$ cat config.mk
export PLATFORM = asap7
export DESIGN_NAME = sysctrl_irq
export DESIGN_NICKNAME = d
export VERILOG_FILES = /design/src/rtl/sysctrl_irq.sv
export SDC_FILE = /design/constraint.sdc
export NUM_CORES = 1
export LEC_CHECK = 0
export ABC_AREA = 1
export BUFFER_PORTS_ARGS = -buffer_cell BUFx2_ASAP7_75t_R
export CAP_MARGIN = 0
export CORE_UTILIZATION = 45
export CORNER = TC
export CTS_CLUSTER_SIZE = 28
export DETAILED_ROUTE_END_ITERATION = 8
export PLACE_DENSITY = 0.84
export SLEW_MARGIN = 20
export SYNTH_ARGS = -nofsm -noshare
export SYNTH_HDL_FRONTEND = slang
export SYNTH_SLANG_ARGS = --single-unit
$ cat constraint.sdc
# times in ps, capacitances in fF
create_clock -name clk -period 270 [get_ports clk]
set_input_delay 13.5 -clock clk [delete_from_list [all_inputs] [get_ports clk]]
set_output_delay 13.5 -clock clk [all_outputs]
set_load 2 [all_outputs]
$ cat src/rtl/sysctrl_irq.sv
// sysctrl_irq: system control register block for the management SoC bus.
// Holds the user wishbone interface enable and N_IRQ user interrupt channels,
// each with a 2-flop synchroniser (plus an edge-detect flop), a per-channel
// level/edge mode, sticky write-1-to-clear pending bits (edge mode) and
// enable-gated interrupt outputs.
//
// Ports:
//   clk, resetn        system clock, asynchronous active-low reset
//   iomem_*            simple valid/ready register bus (wstrb == 0 is a read)
//   user_irq_in        asynchronous interrupt requests from the user area
//   user_irq_ena       enable register contents
//   mprj_wb_iena       user wishbone interface enable
//   user_irq           pending & enable, per channel
//   irq_any            OR of user_irq
module sysctrl_irq #(
    parameter logic [31:0] BASE_ADR = 32'h2300_0000,
    parameter int unsigned N_IRQ    = 3,
    parameter logic [7:0]  IRQ_ENA  = 8'h00,
    parameter logic [7:0]  WB_ENA   = 8'h04,
    parameter logic [7:0]  IRQ_EDGE = 8'h08,
    parameter logic [7:0]  IRQ_RAW  = 8'h0C,
    parameter logic [7:0]  IRQ_PEND = 8'h10,
    parameter logic [7:0]  IRQ_STAT = 8'h14
) (
    input  logic             clk,
    input  logic             resetn,
    input  logic [31:0]      iomem_addr,
    input  logic             iomem_valid,
    input  logic [3:0]       iomem_wstrb,
    input  logic [31:0]      iomem_wdata,
    output logic [31:0]      iomem_rdata,
    output logic             iomem_ready,
    input  logic [N_IRQ-1:0] user_irq_in,
    output logic [N_IRQ-1:0] user_irq_ena,
    output logic             mprj_wb_iena,
    output logic [N_IRQ-1:0] user_irq,
    output logic             irq_any
);

    logic [N_IRQ-1:0] ena_q, edge_q, pend_q;
    logic [N_IRQ-1:0] s1_q, s2_q, s3_q;
    logic             wb_q;
    logic             ready_q;
    logic [31:0]      rdata_q;

    logic             accept, wr;
    logic [7:0]       off;
    logic [31:0]      bmask;
    logic [N_IRQ-1:0] wmask, wbits;
    logic [N_IRQ-1:0] ena_d, edge_d, pend_d, clr;
    logic             wb_d;
    logic [31:0]      rd_mux;
    logic             unused_bits;

    // Ready being high blocks acceptance, so a held request is re-accepted
    // only every second cycle.
    assign accept = iomem_valid && !ready_q && (iomem_addr[31:8] == BASE_ADR[31:8]);
    assign wr     = accept && (iomem_wstrb != 4'b0000);
    assign off    = iomem_addr[7:0];
    assign bmask  = {{8{iomem_wstrb[3]}}, {8{iomem_wstrb[2]}},
                     {8{iomem_wstrb[1]}}, {8{iomem_wstrb[0]}}};
    assign wmask  = bmask[N_IRQ-1:0];
    assign wbits  = iomem_wdata[N_IRQ-1:0];

    assign unused_bits = ^{iomem_wdata, bmask};

    always_comb begin
        rd_mux = '0;
        case (off)
            IRQ_ENA:  rd_mux = 32'(ena_q);
            WB_ENA:   rd_mux = {31'b0, wb_q};
            IRQ_EDGE: rd_mux = 32'(edge_q);
            IRQ_RAW:  rd_mux = 32'(s2_q);
            IRQ_PEND: rd_mux = 32'(pend_q);
            IRQ_STAT: rd_mux = 32'(pend_q & ena_q);
            default:  rd_mux = '0;
        endcase
    end

    always_comb begin
        ena_d  = ena_q;
        edge_d = edge_q;
        wb_d   = wb_q;
        clr    = '0;
        if (wr) begin
            if (off == IRQ_ENA)
                ena_d = (ena_q & ~wmask) | (wbits & wmask);
            if (off == IRQ_EDGE)
                edge_d = (edge_q & ~wmask) | (wbits & wmask);
            if (off == WB_ENA && iomem_wstrb[0])
                wb_d = iomem_wdata[0];
            if (off == IRQ_PEND)
                clr = wmask & wbits;
        end
        // Edge channels: sticky, a new rising edge wins over a same-cycle W1C.
        // Level channels: follow the synchronised input.
        pend_d = (edge_q & ((pend_q & ~clr) | (s2_q & ~s3_q))) | (~edge_q & s2_q);
    end

    always_ff @(posedge clk or negedge resetn) begin
        if (!resetn) begin
            ena_q   <= '0;
            edge_q  <= '0;
            pend_q  <= '0;
            s1_q    <= '0;
            s2_q    <= '0;
            s3_q    <= '0;
            wb_q    <= 1'b0;
            ready_q <= 1'b0;
            rdata_q <= '0;
        end else begin
            s1_q    <= user_irq_in;
            s2_q    <= s1_q;
            s3_q    <= s2_q;
            ena_q   <= ena_d;
            edge_q  <= edge_d;
            wb_q    <= wb_d;
            pend_q  <= pend_d;
            ready_q <= accept;
            if (accept)
                rdata_q <= rd_mux;
        end
    end

    assign iomem_ready  = ready_q;
    assign iomem_rdata  = rdata_q;
    assign user_irq_ena = ena_q;
    assign mprj_wb_iena = wb_q;
    assign user_irq     = pend_q & ena_q;
    assign irq_any      = |(pend_q & ena_q);

endmodule

==> summary.txt, run 1 <==
Run status
  – Status: completed

Routing
  – Via density: 5.16
  – Post-route ant nets: 0
  – DRC viols: 0
  – Routed via count: 2019
  – Drt first pass iters: 2
  – Routed wire length per instance: 1.31 um
  – Final wirelength: around 510 um
  – DRT iter0 DRCs: 44

Synthesis
  – Cells after Synth: approximately 240
  – Adder-cell area share of the yosys netlist: 0%
  – Synthesized area: 29.0 um2
  – Post-synthesis xor/xnor area fraction: 0%
  – Mapped Avg Cell Area: around 0.12 um2
  – Main combinational cell family by area after synthesis: simple AND/OR/NAND/NOR gates
  – Register bit total from synthesis: 23
  – Yosys cell types: 23
  – Compound-gate portion of the synthesized area: under 10%
  – Synth warn: 1
  – Post-synthesis simple-gate area fraction: 48.3%
  – Seq/Total Area, Yosys: between 30% and 40%

Final layout
  – Area Overhead vs Synth: 23.9%
  – Antenna diodes: 0
  – Fin cells: just under 400
  – Final nets: between 400 and 500
  – Final core utilization: a little under three fifths
  – Share of layout cells above drive strength 1: between 30% and 40%

Setup path
  – Setup CP Type: reg2reg
  – CP Max Fanout: 6
  – Worst r2r dst: user_irq_ena[1]$_DFFE_PN0P_
  – Worst path cell trace: INVx4, NOR2x2, NAND2x2, INVx3, NAND2x2, NOR2x2, NAND2x2, NOR3x1, NOR2x2
  – RR Startpoint: iomem_ready$_DFF_PN0_
  – Req. time, crit path: 302 ps
  – R2R setup slack: about 25 ps
  – Crit-path slowest cell: DFFASRHQNx1
  – Critical path's largest stage delay: ~79 ps
  – Critical Path End Type: register
  – FF-to-FF path depth: 9
  – CP arrival: between 200 and 300 ps
  – Startpoint types: register

Floorplanning
  – Initial Util: a little under half
  – Placement row count: 29
  – DIE WIDTH: 10.0 um
  – IO Pins: 115
  – Die area: 101 um2
  – Core Area: 62.6 um2
  – Die H: 10.0 um

STA
  – Setup TNS: 0 ps
  – Worst Tran Pin Value: between 100 and 150 ps
  – Max Freq: just over 4 GHz
  – Layout Skew: 4.33 ps
  – Final Max Slew Viols: 0
  – Fin crit share: between 90 and 100%
  – Hold_ws: 2.79 ps
  – Endpoints failing hold: 0
  – Unrepaired setup endpoints after global routing: false
  – Normalized max-slew margin: roughly 69%
  – Finish-stage setup viols: 0
  – Crit path time final: between 200 and 250 ps

Clock tree
  – Hold Buf Count CTS: 14
  – Clock slew at the register clock pins of the worst setup and hold paths: between 30 and 40 ps
  – CTS buffer count: 3
  – Post-cts sizing count: 0
  – Post-CTS Setup Bufs: 0
  – Deepest clock path buffer count: 2
  – Worst skew pair latency: 48 ps
  – Clk sink count: 23
  – H-tree depth: 1
  – Root Buffer: BUFx2
  – CTS tree: built

Power and ir drop
  – Leakage: 0.0245 uW
  – Sw Ratio: about 37%
  – Combinational power share: between 20% and 30%
  – Clock power share: between 20% and 30%
  – Peak supply drop: 1670 uV
  – Cell Int Power: 106 uW
  – Psw: between 60 and 70 uW
  – Pwr dens: 4660 nW/um2
  – Sequential share of power: a little under half

Global routing
  – First-pass GRT wire length: roughly 860 um
  – GRT overflow: 0
  – Largest net degree at the start of global routing: 24
  – Number of global-route vias before repair: approximately 2100
  – Overall fraction of global-route tracks in use: 6.56%

Min path
  – Hold crit path type: in2async

Place
  – Placed cell count: approximately 370
  – PortBufs: 53
  – Placer Congestion: 0.524
  – Detailed Place HPWL: 461 um

Job
  – Max Cap Viol: 0
==> area by class of cell <==
class | count | area, um2
clock buffer | 4 | 0.292
inverter | 35 | 1.75
multi-input combinational | 152 | 16.3
timing repair buffer | 67 | 4.88
fill | 367 | 26.6
sequential | 23 | 8.72
tie | 52 | 2.27
tap | 58 | 1.69
==> critical path, delay by kind of cell, from the launching register on <==
family,cells,cell delay [ps]
flip-flops,1,79
AND/OR/NAND/NOR,7,119
buffers and inverters,2,27
==> power groups by stage <==
stage | Clock (uW) | Sequential (uW) | Combinational (uW)
after global routing | 47.5 | 76.6 | 49.3
after global placement | 0 | 79.0 | 42.2
after detailed placement | 0 | 79.1 | 42.8
after CTS | 45.4 | 76.5 | 46.2
after floorplan | 0 | 78.8 | 30.3
final | 44.5 | 76.5 | 46.5
==> synth_stat cells <==
cell type	count	area (um2)
NAND3x2	3	0.875
NAND2x2	6	0.875
AOI21x1	6	0.700
AND2x2	10	0.875
INVx1	27	1.18
OR3x1	3	0.262
TIEHIx1	1	0.0437
AO21x1	1	0.0875
BUFx2	29	2.11
NAND2x1	38	3.32
DFFASRHQNx1	23	8.72
AND3x1	3	0.262
AND4x1	1	0.102
NOR3x1	6	0.962
INVx2	3	0.175
INVx3	3	0.219
OAI22x1	1	0.146
NOR2x2	9	1.31
INVx4	2	0.175
NOR2x1	46	4.02
TIELOx1	1	0.0437
OAI21x1	12	1.40
NAND3x1	7	1.12
==> sequential cells by signal, indices dropped and copies added (netlist names) <==
name          count
user_irq_ena      3
edge_q            3
s2_q              3
pend_q            3
iomem_rdata       3
s3_q              3
mprj_wb_iena      1
iomem_ready       1
s1_q              3
==> per-stage QoR <==
step                      total power, uW  setup WS (ps)  area (um2)
after floorplan                       109           41.7        31.2
after global placement                121           32.0        34.6
after detailed placement              122           30.5        34.6
after CTS                             168           24.8        35.9
after global routing                  173           16.7        35.9
final                                 168           25.4        35.9
==> worst max-delay path by stage <==
stage,from,to,cells past startpoint
floorplan,iomem_ready$_DFF_PN0_,user_irq_ena[0]$_DFFE_PN0P_,9
global placement,iomem_ready$_DFF_PN0_,user_irq_ena[1]$_DFFE_PN0P_,9
detailed placement,iomem_ready$_DFF_PN0_,user_irq_ena[0]$_DFFE_PN0P_,9
CTS,iomem_ready$_DFF_PN0_,user_irq_ena[1]$_DFFE_PN0P_,9
global route,iomem_ready$_DFF_PN0_,user_irq_ena[1]$_DFFE_PN0P_,9
finish,iomem_ready$_DFF_PN0_,user_irq_ena[1]$_DFFE_PN0P_,9
==> per-layer routing <==
metal	vias to the layer above	GRT usage (%)	wire (um)
M1	830	-	-
M2	1002	12.5	162
M3	125	13.8	251
M4	62	2.12	44
M5	0	3.62	53
M6	0	0	0
M7	-	0	0
==> cells in the final DEF (no fill, tap or decap), drive strengths merged <==
cell type,n
AND2,10
AND3,3
BUF,71
NOR2,55
AND4,1
NAND2,44
TIEHI,23
DFFASRHQN,23
NAND3,10
OAI22,1
AO21,1
INV,35
OAI21,12
NOR3,6
TIELO,29
OR3,3
AOI21,6
==> kinds of logic (layout without fill, tap and decap cells) <==
logic type | Yosys count | count (layout)
AOI/OAI and AO/OA | 20 | 20
buffers and inverters | 64 | 106
other | 2 | 52
DFF | 23 | 23
and+or+nand+nor | 132 | 132
(Power assumes the default switching activity.)
==> run 2: changes to the inputs <==
--- a/config.mk
+++ b/config.mk
@@ -6,13 +6,14 @@
 export NUM_CORES = 1
 export LEC_CHECK = 0
 export ABC_AREA = 1
-export BUFFER_PORTS_ARGS = -buffer_cell BUFx2_ASAP7_75t_R
+export BUFFER_PORTS_ARGS = -buffer_cell BUFx4_ASAP7_75t_R
 export CAP_MARGIN = 0
 export CORE_UTILIZATION = 45
 export CORNER = TC
 export CTS_CLUSTER_SIZE = 28
 export DETAILED_ROUTE_END_ITERATION = 8
 export PLACE_DENSITY = 0.84
+export REMOVE_ABC_BUFFERS = 1
 export SLEW_MARGIN = 20
 export SYNTH_ARGS = -nofsm -noshare
 export SYNTH_HDL_FRONTEND = slang
==> summary.txt, run 2 (synthesis gave the netlist of run 1 again) <==
Run status
  – Status: completed (unchanged)

Final layout
  – Share of layout cells above drive strength 1: 32.1% (unchanged)
  – Fin cells: 391 (unchanged)
  – Multi-input logic area: 16.3 um2 (unchanged)
  – Antenna diodes: 0 (unchanged)
  – Commonest non-fill, non-tap cell in the layout: BUFx4 (was BUFx2)
  – Area Overhead vs Synth: 29.3% (was 23.9%)
  – Final nets: 408 (unchanged)
  – Reg area: 8.72 um2 (unchanged)
  – Fillers: 366 (was 367)
  – Commonest non-fill, non-tap cells in the layout: BUFx4, NOR2x1, NAND2x1, TIELOx1, INVx1 (was BUFx2, NOR2x1, NAND2x1, TIELOx1, INVx1)

Place
  – Placed cell count: 373 (unchanged)
  – PortBufs: 53 (unchanged)
  – Detailed Place HPWL: 470 um (was 461 um)
  – Placer Congestion: 0.525 (was 0.524)
  – Pre-CTS setup slack: 29.6 ps (was 30.5 ps)

Setup path
  – CP arrival: 279 ps (was 277 ps)
  – Critical Path End Type: register (unchanged)
  – CP Max Fanout: 6 (unchanged)
  – Worst Setup SP: iomem_ready$_DFF_PN0_ (unchanged)
  – Req. time, crit path: 304 ps (was 302 ps)
  – Startpoint types: register (unchanged)
  – FF-to-FF path depth: 9 (unchanged)
  – Worst r2r dst: user_irq_ena[1]$_DFFE_PN0P_ (unchanged)
  – Crit path to: user_irq_ena[1]$_DFFE_PN0P_ (unchanged)
  – RR Startpoint: iomem_ready$_DFF_PN0_ (unchanged)
  – Setup CP Type: reg2reg (unchanged)
  – R2R setup slack: 25 ps (about the same)

Power and ir drop
  – Pwr dens: 4640 nW/um2 (was 4660 nW/um2)
  – Leakage: 0.0278 uW (was 0.0245 uW)
  – Peak supply drop: 1750 uV (was 1670 uV)
  – Overall power: 174 uW (was 168 uW)

Min path
  – Hold crit path type: in2reg (was in2async)

Global routing
  – First-pass GRT wire length: 868 um (was 855 um)
  – Largest net degree at the start of global routing: 24 (unchanged)
  – GRT overflow: 0 (unchanged)
  – Number of global-route vias before repair: 2099 (was 2137)
  – Overall fraction of global-route tracks in use: 6.56% (about the same)

STA
  – Setup TNS: 0 ps (unchanged)
  – Normalized max-slew margin: 69.0% (was 68.7%)
  – Crit path time final: 245 ps (about the same)
  – Unrepaired setup endpoints after global routing: false (unchanged)
  – Fin crit share: 90.9% (was 90.6%)
  – Worst Tran Pin Value: 99.2 ps (was 100 ps)
  – Max Freq: 4.08 GHz (was 4.09 GHz)
  – Finish-stage setup viols: 0 (unchanged)
  – Final Max Slew Viols: 0 (unchanged)
  – Endpoints failing hold: 0 (unchanged)
  – Final Worst Setup Slack: 24.7 ps (was 25.4 ps)
  – Layout Skew: 3.16 ps (was 4.33 ps)

Floorplanning
  – Die H: 10.0 um (unchanged)
  – Placement row count: 29 (unchanged)
  – Initial Util: 46.3% (unchanged)
  – Die area: 101 um2 (unchanged)
  – IO Pins: 115 (unchanged)
  – DIE WIDTH: 10.0 um (unchanged)
  – Core Area: 62.6 um2 (unchanged)

Clock tree
  – CTS buffer count: 3 (unchanged)
  – Clk sink count: 23 (unchanged)
  – CTS tree: built (unchanged)
  – Post-CTS Setup Bufs: 0 (unchanged)
  – Clock slew at the register clock pins of the worst setup and hold paths: 39 ps (was 38 ps)
  – Deepest clock path buffer count: 2 (unchanged)
  – H-tree depth: 1 (unchanged)
  – Root Buffer: BUFx2 (unchanged)
  – Worst skew pair latency: 48 ps (about the same)

Routing
  – Final wirelength: 519 um (was 511 um)
  – WL M2: 166 um (was 162 um)
  – WL M3: 245 um (was 251 um)
  – WL M4: 63 um (was 44 um)
  – Routed wire length per instance: 1.33 um (was 1.31 um)
  – Routed via count: 2061 (was 2019)
  – Drt first pass iters: 3 (was 2)
  – DRC viols: 0 (unchanged)
  – Via density: 5.27 (was 5.16)
  – DRT iter0 DRCs: 31 (was 44)
  – Post-route ant nets: 0 (unchanged)

Job
  – Max Cap Viol: 0 (unchanged)
[run 2: changes by cell type in the layout (fill, tap and decap cells not counted)]
cell / before / now
BUFx2: 71 / 18
BUFx4: 0 / 53
[run 2: layout make-up]
type	instances	area share (%)
repair buffers	67	17.2
clock buffers	4	0.778
multi-input cells	152	43.6
tie cells	52	6.07
inverters	35	4.67
well taps	58	4.51
flip-flops and latches	23	23.3
[run 2: repair_timing]
action | in CTS | in global routing
hold buffers | 14 | 0
endpoints found under the setup margin | 0 | 0
endpoints found under the hold margin | 36 | 0
gates resized for setup | 0 | 0
[run 2: worst min-delay path by stage]
stage	endpoint	slack, ps	cells past startpoint	start
finish	pend_q[2]$_DFF_PN0_	7	4	iomem_wstrb[0]
global route	pend_q[2]$_DFF_PN0_	6	4	iomem_wstrb[0]
CTS	pend_q[0]$_DFF_PN0_	6	4	iomem_wstrb[0]
detailed placement	s1_q[2]$_DFF_PN0_	26	1	user_irq_in[2]
global placement	s1_q[0]$_DFF_PN0_	25	1	resetn
floorplan	edge_q[0]$_DFFE_PN0P_	-8	0	resetn
[run 2: worst max-delay path, stage by stage, from the launching register on]
cell and delay, ps:
DFFASRHQNx1 78, INVx4 16, NOR2x2 13, NAND2x2 15, INVx3 12, NAND2x2 13, NOR2x2 14, NAND2x2 28
NOR3x1 26, NOR2x2 13
[run 2: stage by stage]
step	hold slack, ps	cell area [um2]	util, %
detailed placement	26.1	36.2	57.8
floorplan	-7.66	29.1	-
global route	6.26	37.5	59.9
CTS	6.06	37.5	59.9
finish	6.64	37.5	59.9
global placement	25.4	36.2	57.8
[run 2: layer usage]
metal	up-vias	global-route usage, %	part of all wire (%)
M7	-	0	0
M6	0	0	0
M5	0	3.11	8.3
M4	53	2.53	12
M3	133	13.5	47
M2	1045	12.8	32
M1	830	-	-
[run 2: report_power, final]
group / internal [uW] / switching, uW
combinational: 22.1 / 30.2
sequential: 74.5 / 1.91
clock: 15.2 / 30.1
